==> src/rtl/counter_cmd_seq.sv <==
// Command front-end for the loadable up/down counter: takes LOAD/RUN_UP/RUN_DOWN/NOP
// over valid/ready and sequences the counter's ce/load_n/up_down/data_load controls.
module counter_cmd_seq #(
    parameter int unsigned WIDTH  = 4,
    parameter int unsigned STEP_W = 8
) (
    input  logic              clk,
    input  logic              rst,
    input  logic              cmd_valid,
    output logic              cmd_ready,
    input  logic [1:0]        cmd_op,
    input  logic [WIDTH-1:0]  cmd_data,
    input  logic [STEP_W-1:0] cmd_steps,
    input  logic              pause,
    input  logic [WIDTH-1:0]  count_in,
    output logic              ce,
    output logic              load_n,
    output logic              up_down,
    output logic [WIDTH-1:0]  data_load,
    output logic              busy,
    output logic              done,
    output logic              wrap
);

    localparam logic [1:0] OP_NOP  = 2'b00;
    localparam logic [1:0] OP_LOAD = 2'b01;
    localparam logic [1:0] OP_UP   = 2'b10;
    localparam logic [1:0] OP_DOWN = 2'b11;

    typedef enum logic [1:0] {
        S_IDLE,
        S_LOAD,
        S_RUN,
        S_DONE
    } state_t;

    state_t            state;
    state_t            state_nxt;
    logic [STEP_W-1:0] remaining;
    logic              accept;
    logic              run_op;

    assign accept = cmd_valid && cmd_ready;
    assign run_op = (cmd_op == OP_UP) || (cmd_op == OP_DOWN);

    always_ff @(posedge clk or posedge rst) begin
        if (rst) begin
            state <= S_IDLE;
        end else begin
            state <= state_nxt;
        end
    end

    always_comb begin
        state_nxt = state;
        case (state)
            S_IDLE: begin
                if (accept) begin
                    if (cmd_op == OP_LOAD) begin
                        state_nxt = S_LOAD;
                    end else if (run_op && (cmd_steps != '0)) begin
                        state_nxt = S_RUN;
                    end else begin
                        state_nxt = S_DONE;
                    end
                end
            end
            S_LOAD: state_nxt = S_DONE;
            S_RUN: begin
                if (!pause && (remaining == STEP_W'(1))) begin
                    state_nxt = S_DONE;
                end
            end
            S_DONE: state_nxt = S_IDLE;
            default: state_nxt = S_IDLE;
        endcase
    end

    // Command fields are captured only at accept; up_down/data_load persist between commands.
    always_ff @(posedge clk or posedge rst) begin
        if (rst) begin
            remaining <= '0;
            data_load <= '0;
            up_down   <= 1'b0;
        end else if (accept) begin
            if (cmd_op == OP_LOAD) begin
                data_load <= cmd_data;
            end
            if (run_op && (cmd_steps != '0)) begin
                remaining <= cmd_steps;
                up_down   <= ~cmd_op[0];
            end
        end else if ((state == S_RUN) && !pause) begin
            remaining <= remaining - STEP_W'(1);
        end
    end

    always_comb begin
        cmd_ready = (state == S_IDLE) && !rst;
        ce        = (state == S_RUN) && !pause;
        load_n    = (state != S_LOAD);
        busy      = (state != S_IDLE);
        done      = (state == S_DONE);
        wrap      = ce && ((up_down && (count_in == '1)) || (!up_down && (count_in == '0)));
    end

    logic unused_nop;
    assign unused_nop = (OP_NOP == 2'b00);

endmodule

==> config.mk <==
export PLATFORM = asap7
export DESIGN_NAME = counter_cmd_seq
export DESIGN_NICKNAME = d
export VERILOG_FILES = /design/src/rtl/counter_cmd_seq.sv
export SDC_FILE = /design/constraint.sdc
export NUM_CORES = 1
export LEC_CHECK = 0
export BUFFER_PORTS_ARGS = -buffer_cell BUFx2_ASAP7_75t_R
export CAP_MARGIN = 20
export CELL_PAD_IN_SITES_DETAIL_PLACEMENT = 1
export CELL_PAD_IN_SITES_GLOBAL_PLACEMENT = 2
export CORE_MARGIN = 1
export CORE_UTILIZATION = 36
export CORNER = BC
export CTS_CLUSTER_DIAMETER = 30
export DETAILED_ROUTE_END_ITERATION = 16
export PLACE_DENSITY = 0.85
export SLEW_MARGIN = 20
export SYNTH_ARGS = -nofsm -noshare
export SYNTH_HDL_FRONTEND = slang
export SYNTH_SLANG_ARGS = --single-unit
==> constraint.sdc <==
# times in ps, capacitances in fF
create_clock -name clk -period 290 [get_ports clk]
set_clock_uncertainty 10 [all_clocks]
set_input_delay 72.5 -clock clk [delete_from_list [all_inputs] [get_ports clk]]
set_output_delay 72.5 -clock clk [all_outputs]
set_load 5 [all_outputs]
==> asap7_excerpts/config.mk <==
# Excerpt of asap7/config.mk
# The design's config.mk overrides what is set with ?=.
export DONT_USE_CELLS          = *x1p*_ASAP7* *xp*_ASAP7*
export DONT_USE_CELLS          += SDF* ICG*
export MIN_ROUTING_LAYER       ?= M2
export MIN_CLK_ROUTING_LAYER   ?= M4
export MAX_ROUTING_LAYER       ?= M7
==> asap7_excerpts/tech.lef <==
# Excerpt of asap7/lef/asap7_tech_1x_201209.lef
LAYER M2
  TYPE ROUTING ;
  DIRECTION HORIZONTAL ;
  WIDTH 0.018 ;
  PITCH 0.045 0.036 ;
END M2
LAYER M3
  TYPE ROUTING ;
  DIRECTION VERTICAL ;
  PITCH 0.036 ;
  WIDTH 0.018 ;
END M3
LAYER M4
  TYPE ROUTING ;
  DIRECTION HORIZONTAL ;
  PITCH 0.048 ;
  WIDTH 0.024 ;
END M4
LAYER M5
  TYPE ROUTING ;
  DIRECTION VERTICAL ;
  PITCH 0.048 ;
  WIDTH 0.024 ;
END M5
LAYER M6
  TYPE ROUTING ;
  DIRECTION HORIZONTAL ;
  PITCH 0.064 ;
  WIDTH 0.032 ;
END M6
LAYER M7
  TYPE ROUTING ;
  DIRECTION VERTICAL ;
  PITCH 0.064 ;
  WIDTH 0.032 ;
  TYPE ROUTING ;
  DIRECTION VERTICAL ;
END M7
# Excerpt of asap7/lef/asap7sc7p5t_28_R_1x_220121a.lef
SITE asap7sc7p5t
  CLASS CORE ;
  SIZE 0.054 BY 0.270 ;
END asap7sc7p5t
==> asap7_excerpts/setRC.tcl <==
# Excerpt of asap7/setRC.tcl
# kohm/um and fF/um, for estimates until the routed wires are extracted.
set_layer_rc -layer M2 -resistance 4.62311E-02 -capacitance 1.84542E-01
set_layer_rc -layer M3 -resistance 3.63251E-02 -capacitance 1.53955E-01
set_layer_rc -layer M4 -resistance 2.03083E-02 -capacitance 1.89434E-01
set_layer_rc -layer M5 -resistance 1.93005E-02 -capacitance 1.71593E-01
set_layer_rc -layer M6 -resistance 1.18619E-02 -capacitance 1.76146E-01
set_layer_rc -layer M7 -resistance 1.25311E-02 -capacitance 1.47030E-01
set_wire_rc -signal -resistance 3.23151E-02 -capacitance 1.73323E-01
set_wire_rc -clock -resistance 5.13971E-02 -capacitance 1.44549E-01
==> asap7_excerpts/cells.lib <==
/* Excerpt of the cell library that the flow read, with its values unchanged. It holds, for a
   selection of cell families, the type with the most instances after synthesis (run 1). It also
   covers part of the worst setup path after layout (run 1). Delay tables are given for some arcs of
   that path, cut to the rows and columns near its slews and loads. Where several tables fit an
   arc's edges, the slowest sets its delay; tables that set no delay on this path are left out.
   Units and nominal conditions, the same in each file, are given once. Everything else is left out.
   */
/* asap7/lib/NLDM/asap7sc7p5t_AO_RVT_FF_nldm_211120.lib.gz */
library (asap7sc7p5t_AO_RVT_FF_nldm_211120) {
  delay_model : table_lookup;
  capacitive_load_unit (1,ff);
  leakage_power_unit : "1pW";
  time_unit : "1ps";
  voltage_unit : "1V";
  nom_temperature : 0;
  nom_voltage : 0.77;
  operating_conditions (PVT_0P77V_0C) {
    process : 1;
    temperature : 0;
    voltage : 0.77;
  }
  cell (AO21x1_ASAP7_75t_R) {
    area : 0.08748;
    leakage_power () {
      value : 82.0151;
    }
    pin (Y) {
      direction : output;
      function : "(A1 * A2) + (B)";
      max_capacitance : 46.08;
    }
    pin (A1) {
      direction : input;
      capacitance : 0.620008;
      rise_capacitance : 0.620008;
      fall_capacitance : 0.611597;
    }
    pin (A2) {
      direction : input;
      capacitance : 0.634173;
      rise_capacitance : 0.634173;
      fall_capacitance : 0.634001;
    }
    pin (B) {
      direction : input;
      capacitance : 0.634463;
      rise_capacitance : 0.626818;
      fall_capacitance : 0.634463;
    }
  }
}
/* asap7/lib/NLDM/asap7sc7p5t_INVBUF_RVT_FF_nldm_220122.lib.gz */
library (asap7sc7p5t_INVBUF_RVT_FF_nldm_211120) {
  lu_table_template (delay_template_7x7_x1) {
    variable_1 : input_net_transition;
    variable_2 : total_output_net_capacitance;
  }
  cell (BUFx2_ASAP7_75t_R) {
    area : 0.0729;
    pin (Y) {
      direction : output;
      function : "A";
      max_capacitance : 92.16;
      timing () {
        related_pin : "A";
        timing_sense : positive_unate;
        timing_type : combinational;
        cell_rise (delay_template_7x7_x1) {
          index_1 ("5, 10");
          index_2 ("2.88, 5.76");
          values ( \
            "15.1458, 19.2469", \
            "16.6819, 20.7855" \
          );
        }
      }
    }
    pin (A) {
      direction : input;
      capacitance : 0.577042;
      rise_capacitance : 0.577042;
      fall_capacitance : 0.576706;
    }
  }
  cell (INVx1_ASAP7_75t_R) {
    area : 0.04374;
    leakage_power () {
      value : 32.6162;
    }
    pin (Y) {
      direction : output;
      function : "!A";
      max_capacitance : 46.08;
      timing () {
        related_pin : "A";
        timing_sense : negative_unate;
        timing_type : combinational;
        cell_rise (delay_template_7x7_x1) {
          index_1 ("20, 40");
          index_2 ("0.72, 1.44, 2.88");
          values ( \
            "8.68634, 11.5546, 16.0743", \
            "11.5826, 15.3862, 21.4407" \
          );
        }
      }
    }
    pin (A) {
      direction : input;
      capacitance : 0.683716;
      rise_capacitance : 0.683678;
      fall_capacitance : 0.683716;
    }
  }
}
/* asap7/lib/NLDM/asap7sc7p5t_OA_RVT_FF_nldm_211120.lib.gz */
library (asap7sc7p5t_OA_RVT_FF_nldm_211120) {
  lu_table_template (delay_template_7x7_x1) {
    variable_1 : input_net_transition;
    variable_2 : total_output_net_capacitance;
  }
  cell (OA21x2_ASAP7_75t_R) {
    area : 0.10206;
    leakage_power () {
      value : 118.393;
    }
    pin (Y) {
      direction : output;
      function : "(A1 * B) + (A2 * B)";
      max_capacitance : 92.16;
      timing () {
        related_pin : "B";
        timing_sense : positive_unate;
        timing_type : combinational;
        when : "(A1 * !A2)";
        cell_rise (delay_template_7x7_x1) {
          index_1 ("5, 10, 20, 40");
          index_2 ("1.44, 2.88, 5.76");
          values ( \
            "16.2206, 18.7715, 23.1502", \
            "17.1387, 19.688, 24.067", \
            "18.9316, 21.4773, 25.8598", \
            "21.713, 24.3251, 28.7729" \
          );
        }
      }
    }
    pin (A1) {
      direction : input;
      capacitance : 0.618357;
      rise_capacitance : 0.61012;
      fall_capacitance : 0.618357;
    }
    pin (A2) {
      direction : input;
      capacitance : 0.64849;
      rise_capacitance : 0.64849;
      fall_capacitance : 0.648421;
    }
    pin (B) {
      direction : input;
      capacitance : 0.636321;
      rise_capacitance : 0.636321;
      fall_capacitance : 0.629252;
    }
  }
}
/* asap7/lib/NLDM/asap7sc7p5t_SIMPLE_RVT_FF_nldm_211120.lib.gz */
library (asap7sc7p5t_SIMPLE_RVT_FF_nldm_250407) {
  lu_table_template (delay_template_7x7) {
    variable_1 : input_net_transition;
    variable_2 : total_output_net_capacitance;
  }
  cell (AND3x1_ASAP7_75t_R) {
    area : 0.08748;
    pin (Y) {
      direction : output;
      function : "(A * B * C)";
      max_capacitance : 46.08;
      timing () {
        related_pin : "A";
        timing_sense : positive_unate;
        timing_type : combinational;
        cell_rise (delay_template_7x7) {
          index_1 ("10, 20");
          index_2 ("0.72, 1.44, 2.88");
          values ( \
            "17.3127, 19.9042, 24.3472", \
            "19.8466, 22.4517, 26.9087" \
          );
        }
      }
    }
    pin (A) {
      direction : input;
      capacitance : 0.653322;
      rise_capacitance : 0.652422;
      fall_capacitance : 0.653322;
    }
    pin (B) {
      direction : input;
      capacitance : 0.612447;
      rise_capacitance : 0.612447;
      fall_capacitance : 0.601276;
    }
    pin (C) {
      direction : input;
      capacitance : 0.645417;
      rise_capacitance : 0.645417;
      fall_capacitance : 0.633478;
    }
  }
  cell (NAND2x1_ASAP7_75t_R) {
    area : 0.08748;
    cell_leakage_power : 73.0228;
    leakage_power () {
      value : 73.0228;
    }
    pin (Y) {
      direction : output;
      function : "(!A) + (!B)";
      max_capacitance : 46.08;
    }
    pin (A) {
      direction : input;
      capacitance : 1.07898;
      rise_capacitance : 1.07898;
      fall_capacitance : 1.04531;
    }
    pin (B) {
      direction : input;
      capacitance : 1.08055;
      rise_capacitance : 1.07894;
      fall_capacitance : 1.08055;
    }
  }
}
/* asap7/lib/NLDM/asap7sc7p5t_SEQ_RVT_FF_nldm_220123.lib */
library (asap7sc7p5t_SEQ_RVT_FF_nldm_220123) {
  lu_table_template (delay_template_7x7) {
    variable_1 : input_net_transition;
    variable_2 : total_output_net_capacitance;
  }
  cell (DFFASRHQNx1_ASAP7_75t_R) {
    area : 0.37908;
    leakage_power () {
      value : 190.671;
    }
    pin (QN) {
      direction : output;
      function : "IQN";
      max_capacitance : 46.08;
      timing () {
        related_pin : "CLK";
        timing_sense : non_unate;
        timing_type : rising_edge;
        cell_fall (delay_template_7x7) {
          index_1 ("20, 40, 80");
          index_2 ("1.44, 2.88, 5.76, 11.52");
          values ( \
            "44.7739, 51.0991, 60.73, 76.2625", \
            "48.9207, 55.2367, 64.8754, 80.4174", \
            "54.4289, 60.7485, 70.3828, 85.9414" \
          );
        }
      }
    }
    pin (CLK) {
      direction : input;
      capacitance : 0.503152;
      rise_capacitance : 0.503152;
      fall_capacitance : 0.502958;
    }
    pin (D) {
      direction : input;
      capacitance : 0.623429;
      rise_capacitance : 0.623429;
      fall_capacitance : 0.620511;
    }
    pin (RESETN) {
      direction : input;
      capacitance : 0.802909;
      rise_capacitance : 0.802909;
      fall_capacitance : 0.800303;
    }
    pin (SETN) {
      direction : input;
      capacitance : 1.16446;
      rise_capacitance : 1.16211;
      fall_capacitance : 1.16446;
    }
    ff (IQN,IQNN) {
      clear : "!SETN";
      clocked_on : "CLK";
      next_state : "!D";
      preset : "!RESETN";
    }
  }
}
# Word-level counts from Yosys, hierarchy flattened
# Index checks and enable logic that the tools add are counted.
op_classes:
  mux: 8
  bitwise_logic: 1
  n_reduce_logical: 22
  eq_ne: 12
  n_addsub: 1
op_table:
  columns: ["operator", "n"]
  rows:
  - ["$mux 8", 3]
  - ["$eq 2x2->1 const B", 4]
  - ["$eq 8x1->1 const B", 1]
  - ["$logic_and 1x1->1", 8]
  - ["$pmux 2 s4", 1]
  - ["$reduce_and 2->1", 4]
  - ["$reduce_bool 8->1", 1]
  - ["$sub 8x1->8 const B", 1]
  - ["$mux 2", 3]
  - ["$eq 2x1->1 const B", 2]
  - ["$eq 4x4->1 const B", 1]
  - ["$logic_not 4->1", 1]
  - ["$ne 2x1->1 const B", 2]
  - ["$ne 2x2->1 const B", 2]
  - ["$reduce_bool 2->1", 2]
  - ["$logic_not 1->1", 3]
  - ["$logic_not 2->1", 1]
  - ["$logic_or 1x1->1", 2]
  - ["$mux 1", 1]
  - ["$not 1->1", 1]
word_totals:
  inputBits: 22
  register_bits: 15
  output_inout_bits: 11
  word_cells: 48

# Logic depth before layout (Yosys ltp)
# Gate-level depths: netlist (run 1).
logic_depth:
  word_depth: 7
  depth_mapped: 6
  depth_no_buf: 5

# Least setup slack after synthesis (run 1)
# Ideal clock, no wire load.
synth_path:
  path_kind: "input to output"
  startpoint: "input port pause"
  endpoint: "output port wrap"
  required_time_ps: 207.5
  stages: 4
  arrival_ps: 159.0
  n_path_buf: 1
  setup_slack_ps: 48.5
  cell_sequence: "INVx1 > AND3x1 > BUFx2 > OA21x2"
synth_via:
  elab_chain_len: 3
synth_rtl:
  columns: ["element", "line", "rtl"]
  rows:
  - ["start, declared", "14", "input logic pause,"]
  - ["$logic_not 1->1", "100", "ce = (state == S_RUN) && !pause;"]
  - ["$logic_and 1x1->1", "100", null]
  - ["via ce", "16", "output logic ce,"]
  - ["$logic_and 1x1->1", "104", "wrap = ce && ((up_down && (count_in == '1)) || (!up_down && (count_in == '0)));"]
  - ["end, declared", "22", "output logic wrap"]
# The timed path passes the listed nets, and every way through them passes these cells.

# Final worst setup path (run 1)
layout_path:
  startpoint: "register state[1]"
  endpoint: "output port wrap"
layout_via:
  elab_chain_len: 3
layout_rtl:
  columns: ["element", "line", "rtl"]
  rows:
  - ["start, declared", "37", "state_t state;"]
  - ["start signal, assigned", "50", "state <= state_nxt;"]
  - ["$eq 2x2->1", "100", null]
  - ["$logic_and 1x1->1", "100", null]
  - ["$logic_and 1x1->1", "104", null]
# No other way between the ends.

# The excerpt's cells in the synthesized netlist (run 1)
synth_cells_by_type:
  columns: ["cell", "n", "total_area_um2"]
  rows:
  - ["INVx1", 16, 0.700]
  - ["DFFASRHQNx1", 15, 5.686]
  - ["OA21x2", 10, 1.021]
  - ["AO21x1", 5, 0.437]
  - ["NAND2x1", 5, 0.437]
  - ["AND3x1", 2, 0.175]
  - ["BUFx2", 1, 0.073]
  - ["types not in the excerpt (32)", 55, 6.692]
  - ["all cells", 109, 15.222]

# Worst setup path after layout (run 1), arc by arc
# Extracted parasitics: loads include the wires, and delays are computed at the effective capacitance, not at the whole load.
layout_launch:
  path_kind: "register to output"
  launch_clock_arrival_ps: 32.1
layout_arcs:
  columns: ["cell", "arc", "edge_in_out", "input_wire_delay_ps", "input_slew_ps", "load_fF", "arc_delay_ps", "t_out_ps"]
  rows:
  - ["DFFASRHQNx1", "CLK -> QN", "rise -> fall", 0.0, 20.7, 3.86, 54.4, 86.5]
  - ["INVx1", "A -> Y", "fall -> rise", 0.3, 32.8, 1.47, 14.1, 100.8]
  - ["AND3x1", "A -> Y", "rise -> rise", 0.1, 17.0, 2.28, 24.2, 125.2]
  - ["OA21x2", "B -> Y", "rise -> rise", 0.2, 19.0, 0.66, 17.4, 142.7]
  - ["BUFx2", "A -> Y", "rise -> rise", 0.1, 6.5, 5.26, 18.7, 161.4]
layout_capture:
  arrival_ps: 162.0
  required_time_ps: 207.5
  setup_slack_ps: 45.5

==> reports/results.ini, run 1 <==
[cts]
ctsResizeCount=0
cts_setup_buffers=0
numCtsBuffers=3
cts_buffer_depth=2
cts.sinks=15
root_buffer=BUFx2
cts_hold_buf=0
clkTransAtPathRegs_ps=21
cts_tree=done
insertion_delay_ps=32
h-tree-depth=1

[yosys]
yosysUniqueCellTypes=39
ys_ff_latch=15
ys.flop_type=DFFASRHQNx1
yosys_warnings=1
synthArstFlopShare=1.00
syn_inst=109
syn-cell-area_um2=15.2
avgSynthCellArea_um2=0.140
synth-seq-area-share=0.374

[sta]
min_period_ps=245
final_max_slew_viol_count=0
finalSetupViolCount=0
fmax_mhz=4090
holdWs_ps=35.3
slew-limit-headroom=0.817
fin_crit_sh=0.843
rsz0062_at_grt=false
worstMarginPinSlew_ps=58.5
hold_violations=0
setup_tns_ps=0

[critical_path]
slowest_delay_ps=54
critical-path-top-delay-family=flip-flops
cp-start-kind=register
critPathCaptureType=output port
cp_num_buf_inv=2
crit_arrival_ps=162
cp_slowest_cell=DFFASRHQNx1
path_cells=INVx1, AND3x1, OA21x2, BUFx2
crit_fanout=4
worst-setup-path-type=reg2out
required_ps=208

[power]
seq_power_share=0.353
p_switching_mw=0.205
p_sw_frac=0.420
power.total_mw=0.487
peakVddDrop_uv=4950
pwr-share-comb=0.517
p_int_mw=0.282
p_leak_nw=10.3
clockPowerShare=0.131
power-per-cell-area_nw_per_um2=24800

[floorplanning]
fp.dieH_um=8.50
io_pins=33
coreArea_um2=39.9
rows=23
initial_utilization=0.381
dieArea_um2=72.3
dieWidth_um=8.50

[final_layout]
area_delta_synth_final_pct=28.9
regArea_um2=5.69
antennaDiodeCount=0
nets=180
multiInputGateArea_um2=8.11
nFillCells=284
drive_gt1_frac=0.446

[place]
routabilityCongestion=0.480
io_buffers=32
hpwl_um=295

[global_route]
grt_overflow_total=0
grt_use_total=0.0657
grt_max_degree=15
grt_pass1_vias=1233
grt_pass1_wl_um=577

[outcome]
status=finished, final reports clean

[route]
first_pass_iters=2
drc=0
routed_wl_um=353
via_per_inst=6.28
drtAntennaViolNets=0
drt_iter0_drc=37
wl_per_cell_um=1.74
vias=1274

[worst_hold_path]
hold_class=in2async

[run]
maxCapViolations=0

power groups by stage:
stage	clock network [mW]	registers, mW	logic, mW
4_1_cts	0.0646	0.171	0.253
2_1_floorplan	0	0.168	0.206
3_3_place_gp	0	0.173	0.249
3_5_place_dp	0	0.174	0.252
5_1_grt	0.0667	0.174	0.262
6_report	0.0637	0.172	0.252
worst paths after layout:
kind / from / to / slack [ps] / depth (start not counted)
worst min register to register: data_load[1]$_DFFE_PP0P_ / data_load[1]$_DFFE_PP0P_ / 38 / 2
min in group clk: data_load[1]$_DFFE_PP0P_ / data_load[1]$_DFFE_PP0P_ / 38 / 2
worst max register to register: state[0]$_DFFE_PP0P_ / data_load[3]$_DFFE_PP0P_ / 84 / 5
max in group asynchronous: rst / data_load[3]$_DFFE_PP0P_ / 191 / 3
worst max-delay path: state[1]$_DFFE_PP0P_ / wrap / 45 / 4
worst min-delay path: rst / state[1]$_DFFE_PP0P_ / 35 / 2
placed cells by master, fill, tap and decap left out, types with 2 or more instances in the layout:
| master | n |
|---|---|
| NAND2x1 | 5 |
| AO32x1 | 3 |
| OR4x2 | 2 |
| AO221x1 | 2 |
| OR5x1 | 2 |
| BUFx3 | 2 |
| BUFx2 | 35 |
| DFFASRHQNx1 | 15 |
| NOR2x1 | 4 |
| AND2x2 | 3 |
| AOI21x1 | 3 |
| INVx1 | 16 |
| AND4x1 | 3 |
| AND4x2 | 4 |
| OA21x2 | 10 |
| OAI21x1 | 2 |
| NAND3x1 | 2 |
| TIEHIx1 | 15 |
| OR2x2 | 2 |
| AO21x1 | 5 |
| OR4x1 | 2 |
| AND3x1 | 2 |
metrics by stage:
| stage | utilization | instance area [um2] | setup slack, ps | instances |
|---|---|---|---|---|
| floorplan | - | 15.8 | 48.5 | 123 |
| global placement | 0.480 | 19.2 | 51.5 | 199 |
| detailed placement | 0.480 | 19.2 | 50.6 | 199 |
| CTS | 0.492 | 19.6 | 45.4 | 203 |
| global route | 0.492 | 19.6 | 39.0 | 203 |
| finish | 0.492 | 19.6 | 45.5 | 203 |
per-layer routing:
metal  wire (um)  global-route usage  vias up
M1             -                   -      474
M2           127               0.136      704
M3           176               0.131       74
M4            27              0.0220       22
M5            22              0.0338        0
M6             0                   0        0
M7             0                   0        -
synthesized netlist by cell type, types with 3 or more instances:
cell,count,area (um2)
AND2x2,3,0.262
AND4x1,3,0.306
AND4x2,4,0.467
AO21x1,5,0.437
AO32x1,3,0.350
AOI21x1,3,0.350
BUFx6f,3,0.437
DFFASRHQNx1,15,5.69
INVx1,16,0.700
NAND2x1,5,0.437
NOR2x1,4,0.350
OA21x2,10,1.02
final cells by class:
| cell class | count | area share |
|---|---|---|
| multi-input combinational | 71 | 0.413 |
| sequential | 15 | 0.290 |
| timing repair buffer | 34 | 0.128 |
| tap | 46 | 0.0684 |
| inverter | 18 | 0.0446 |
| tie | 15 | 0.0334 |
| clock buffer | 4 | 0.0230 |
logic make-up (layout without fill, tap and decap cells):
| group | Yosys count | after routing | synth area share |
|---|---|---|---|
| buf+inv | 22 | 56 | 0.0910 |
| other cells | 1 | 15 | 0.00287 |
| compound gates | 33 | 33 | 0.260 |
| flops | 15 | 15 | 0.374 |
| simple gates | 38 | 38 | 0.273 |
state kept, by name, indices dropped and copies added (netlist names):
register   cells
data_load      4
remaining      8
state          2
up_down        1
Note: power is estimated with default switching activity, not from simulation.
==> run 2: changes to the inputs <==
CORE_UTILIZATION = 33   (was 36)
PLACE_DENSITY = 0.79   (was 0.85)
clock period = 250 ps   (was 290 ps; I/O delays follow)
==> run 2 against run 1 <==
Global-route usage down 0.22 points; core utilization down 4.2 points; first-iteration DRC count down 46%; total power up 16%; wire length up 5.7%; critical path depth unchanged.
==> reports/results.ini, run 2 (synthesized netlist as in run 1, its figures left out) <==
[outcome]
status=finished, final reports clean  ; unchanged

[cts]
insertion_delay_ps=32  ; about the same
cts_setup_buffers=0  ; unchanged
cts.sinks=15  ; unchanged
ctsResizeCount=0  ; unchanged
cts_hold_buf=0  ; unchanged
cts_buffer_depth=2  ; unchanged
h-tree-depth=1  ; unchanged
cts_tree=done  ; unchanged
root_buffer=BUFx2  ; unchanged
numCtsBuffers=3  ; unchanged
clkTransAtPathRegs_ps=21  ; about the same

[sta]
hold_violations=0  ; unchanged
fmax_mhz=4170
finalSetupViolCount=0  ; unchanged
fin_crit_sh=0.959
worstMarginPinSlew_ps=53.5  ; was 58.5 ps
setup_tns_ps=0  ; unchanged
rsz0062_at_grt=false  ; unchanged
slew-limit-headroom=0.833  ; was 0.817
min_period_ps=240
fin_ws_ps=10.3  ; was 45.5 ps
final_max_slew_viol_count=0  ; unchanged
holdWs_ps=22.3  ; was 35.3 ps

[critical_path]
required_ps=178  ; was 208 ps
cp-start-kind=register  ; unchanged
crit_fanout=4  ; unchanged
critPathCaptureType=output port  ; unchanged
worst-setup-path-type=reg2out  ; unchanged
crit_arrival_ps=167  ; was 162 ps

[route]
wl_per_cell_um=1.82  ; was 1.74 um
drc=0  ; unchanged
via_per_inst=6.09  ; was 6.28
drt_iter0_drc=20  ; was 37
wl_m4_um=22  ; was 27 um
first_pass_iters=3  ; was 2
routed_wl_um=373  ; was 353 um
wl_m2_um=147  ; was 127 um
vias=1248  ; was 1274
route.m3.wl_um=182  ; was 176 um
drtAntennaViolNets=0  ; unchanged
routed.top_layer=M5  ; unchanged

[power]
power-per-cell-area_nw_per_um2=28800  ; was 24800 nW/um2
power.total_mw=0.566  ; was 0.487 mW
peakVddDrop_uv=3100  ; was 4950 uV
p_leak_nw=10.3  ; unchanged

[floorplanning]
fp.dieH_um=8.79  ; was 8.50 um
dieArea_um2=77.3  ; was 72.3 um2
initial_utilization=0.348  ; was 0.381
rows=24  ; was 23
coreArea_um2=43.7  ; was 39.9 um2
io_pins=33  ; unchanged
dieWidth_um=8.79  ; was 8.50 um

[global_route]
grt_max_degree=15  ; unchanged
grt_overflow_total=0  ; unchanged
grt_pass1_wl_um=605  ; was 577 um
grt_pass1_vias=1261  ; was 1233
grt_use_total=0.0635  ; was 0.0657

[final_layout]
largest_reg_flops=8  ; unchanged
mostFrequentLayoutCell=BUFx2  ; unchanged
nets=180  ; unchanged
final_cell_mix=35 x BUFx2, 16 x INVx1, 15 x DFFASRHQNx1, 15 x TIEHIx1, 10 x OA21x2  ; unchanged
max_flop_register=remaining  ; unchanged
antennaDiodeCount=0  ; unchanged
nFillCells=291  ; was 284
drive_gt1_frac=0.446  ; unchanged
reg_top3=remaining x8, data_load x4, state x2  ; unchanged
area_delta_synth_final_pct=29.3  ; was 28.9%

[place]
hpwl_um=307  ; was 295 um
routabilityCongestion=0.482  ; was 0.480
place_ws_ps=30.3  ; was 50.6 ps
io_buffers=32  ; unchanged

[worst_hold_path]
hold_class=in2async  ; unchanged

[run]
maxCapViolations=0  ; unchanged

-- run 2: cell counts in the layout (fill, tap and decap cells not counted) --
No cell type changed its count.
-- run 2: worst paths after layout --
path                                     startpoint                        to  slack [ps]  cells after the start
setup / recovery               state[1]$_DFFE_PP0P_                      wrap          10                      4
hold / removal                                  rst  remaining[7]$_DFFE_PP0P_          22                      2
setup reg to reg               state[0]$_DFFE_PP0P_  data_load[0]$_DFFE_PP0P_          49                      5
hold reg to reg            data_load[2]$_DFFE_PP0P_  data_load[2]$_DFFE_PP0P_          39                      2
max in group asynchronous                       rst       up_down$_DFFE_PP0P_         164                      3
min in group clk                        cmd_data[2]  data_load[2]$_DFFE_PP0P_          32                      2
-- run 2: worst max-delay path, cell delays in order, from the launching register on --
cell,delay (ps)
DFFASRHQNx1,55
INVx1,14
AND3x1,27
OA21x2,18
BUFx2,19
-- run 2: area by class of cell --
cell class | instances | area (um2) | share of cell area
multi-input cells | 71 | 8.11 | 0.412
clock buffers | 4 | 0.452 | 0.0230
inverters | 18 | 0.875 | 0.0444
tie cells | 15 | 0.656 | 0.0333
flip-flops and latches | 15 | 5.69 | 0.289
repair buffers | 34 | 2.51 | 0.127
well taps | 48 | 1.40 | 0.0711
-- run 2: metal layers --
| metal | up-vias | track usage |
|---|---|---|
| M7 | - | 0 |
| M6 | 0 | 0 |
| M5 | 0 | 0.0314 |
| M4 | 21 | 0.0166 |
| M3 | 63 | 0.130 |
| M2 | 690 | 0.131 |
| M1 | 474 | - |
-- run 2: report_power, final --
| group | internal (mW) | switching, mW |
|---|---|---|
| registers | 0.152 | 0.0462 |
| logic | 0.132 | 0.161 |
| clock network | 0.0431 | 0.0314 |
| total | 0.327 | 0.239 |
-- run 2: through the flow --
stage	area (um2)	std cells	utilization
finish	19.7	205	0.450
global route	19.7	205	0.450
CTS	19.7	205	0.450
detailed placement	19.2	201	0.440
global placement	19.2	201	0.440
floorplan	15.8	123	-
==> run 3: changes to the inputs <==
SETUP_SLACK_MARGIN = 50.0   (was not set)
==> run 3 against run 2 <==
Largest cell class unchanged; wire length increased by 4.8%; maximum frequency rose by 7.3%; first-iteration DRC count grew to 3.0 times the previous value; total power is 17% higher; worst hold slack improved by 3.3 ps; highest routed layer unchanged; clock-buffer cell count unchanged; die area did not move; sequential cell count unchanged; register-to-register slack improved by 6 ps; via count rose by 5.9%; critical path type unchanged; sequential power about the same; sequential share of layout area is 3.0 points lower.
==> reports/results.ini, run 3 (synthesized netlist as in run 1, its figures left out) <==
[floorplanning]
dieWidth_um=8.79  ; unchanged
coreArea_um2=43.7  ; unchanged
io_pins=33  ; unchanged
rows=24  ; unchanged
fp.dieH_um=8.79  ; unchanged
initial_utilization=0.348  ; unchanged
dieArea_um2=77.3  ; unchanged

[power]
power-per-cell-area_nw_per_um2=30200  ; was 28800 nW/um2
power.total_mw=0.662  ; was 0.566 mW
p_leak_nw=12.7  ; was 10.3 nW
peakVddDrop_uv=4710  ; was 3100 uV

[sta]
hold_violations=0  ; unchanged
worstMarginPinSlew_ps=42.9  ; was 53.5 ps
min_period_ps=223  ; was 240 ps
setup_tns_ps=0  ; unchanged
final_max_slew_viol_count=0  ; unchanged
rsz0062_at_grt=true  ; was false
fin_crit_sh=0.894  ; was 0.959
fmax_mhz=4480  ; was 4170 MHz
finalSetupViolCount=0  ; unchanged
slew-limit-headroom=0.866  ; was 0.833

[final_layout]
largest_reg_flops=8  ; unchanged
final_util=0.502  ; was 0.450
max_flop_register=remaining  ; unchanged
instances_no_fill=221  ; was 205
nFillCells=309  ; was 291
reg_top3=remaining x8, data_load x4, state x2  ; unchanged
nets=196  ; was 180
final_cell_mix=29 x BUFx2, 16 x BUFx3, 15 x DFFASRHQNx1, 15 x TIEHIx1, 13 x INVx1  ; was 35 x BUFx2, 16 x INVx1, 15 x DFFASRHQNx1, 15 x TIEHIx1, 10 x OA21x2
drive_gt1_frac=0.532  ; was 0.446
antennaDiodeCount=0  ; unchanged
mostFrequentLayoutCell=BUFx2  ; unchanged
area_delta_synth_final_pct=44.2  ; was 29.3%

[cts]
cts_tree=done  ; unchanged
cts_buffer_depth=2  ; unchanged
clkTransAtPathRegs_ps=21  ; about the same
cts.sinks=15  ; unchanged
insertion_delay_ps=32  ; about the same
root_buffer=BUFx2  ; unchanged
cts_hold_buf=0  ; unchanged
h-tree-depth=1  ; unchanged
numCtsBuffers=3  ; unchanged

[route]
drt_iter0_drc=59  ; was 20
wl_per_cell_um=1.77  ; was 1.82 um
routed_wl_um=391  ; was 373 um
drc=0  ; unchanged
drtAntennaViolNets=0  ; unchanged
via_per_inst=5.98  ; was 6.09
vias=1322  ; was 1248
first_pass_iters=2  ; was 3

[critical_path]
crit_arrival_ps=151  ; was 167 ps
r2r_setup_slack_ps=55  ; was 49 ps
worst-setup-path-type=reg2out  ; unchanged
cp-start-kind=register  ; unchanged
critPathCaptureType=output port  ; unchanged
required_ps=178  ; about the same
crit_fanout=4  ; unchanged

[place]
routabilityCongestion=0.480  ; was 0.482
io_buffers=32  ; unchanged
dp.cells=200  ; was 201
hpwl_um=286  ; was 307 um

[run]
maxCapViolations=0  ; unchanged

[global_route]
grt_pass1_vias=1265  ; was 1261
grt_pass1_wl_um=597  ; was 605 um
grt_use_total=0.0622  ; was 0.0635
grt_max_degree=15  ; unchanged
grt_overflow_total=0  ; unchanged

[worst_hold_path]
hold_class=in2async  ; unchanged

[outcome]
status=finished, final reports clean  ; unchanged

run 3: final cells by class:
type | count | area [um2] | area share
inverter | 18 | 0.919 | 0.0419
multi-input combinational | 72 | 8.51 | 0.388
clock buffer | 4 | 0.452 | 0.0206
tie | 15 | 0.656 | 0.0299
sequential | 15 | 5.69 | 0.259
tap | 48 | 1.40 | 0.0638
timing repair buffer | 49 | 4.32 | 0.197
run 3: layer usage:
| layer | track usage | wire (um) | vias to the layer above | share of wire |
|---|---|---|---|---|
| M7 | 0 | 0 | - | 0 |
| M5 | 0.0292 | 22 | 0 | 0.056 |
| M1 | - | - | 508 | - |
| M3 | 0.121 | 192 | 64 | 0.49 |
| M6 | 0 | 0 | 0 | 0 |
| M4 | 0.0161 | 20 | 26 | 0.051 |
| M2 | 0.137 | 155 | 724 | 0.40 |
run 3: worst paths after layout:
check / from / end / depth (start not counted)
worst max register to register: state[1]$_DFFE_PP0P_ / remaining[6]$_DFFE_PP0P_ / 6
min in group clk: cmd_data[3] / data_load[3]$_DFFE_PP0P_ / 2
worst min-delay path: rst / data_load[2]$_DFFE_PP0P_ / 2
worst min register to register: data_load[3]$_DFFE_PP0P_ / data_load[3]$_DFFE_PP0P_ / 2
worst max-delay path: up_down$_DFFE_PP0P_ / wrap / 5
max in group asynchronous: rst / remaining[6]$_DFFE_PP0P_ / 3
run 3: repair_timing:
action,CTS,global route
endpoints found under the setup margin,10,18
resized for setup,22,4
setup buffers,8,8
gates cloned,0,1
pin swaps,2,3
run 3: where the power goes:
group          switching [mW]  internal, mW  leakage, nW
logic                   0.186         0.205         10.5
clock network          0.0315        0.0431        0.359
registers              0.0450         0.152         1.83
run 3: stage by stage:
| step | hold WS, ps | cell area [um2] | setup WS (ps) |
|---|---|---|---|
| 5_1_grt | 24.4 | 21.9 | 21.6 |
| 6_report | 25.6 | 21.9 | 26.6 |
| 3_3_place_gp | 37.8 | 19.3 | 30.2 |
| 3_5_place_dp | 38.2 | 19.3 | 28.9 |
| 4_1_cts | 23.1 | 21.1 | 25.8 |
| 2_1_floorplan | 36.6 | 16.2 | 50.1 |
run 3: critical path: stages (launching register included):
cell	delay (ps)
DFFASRHQNx1	45
INVx2	9
OR5x1	26
INVx1	7
OA21x2	16
BUFx6f	13
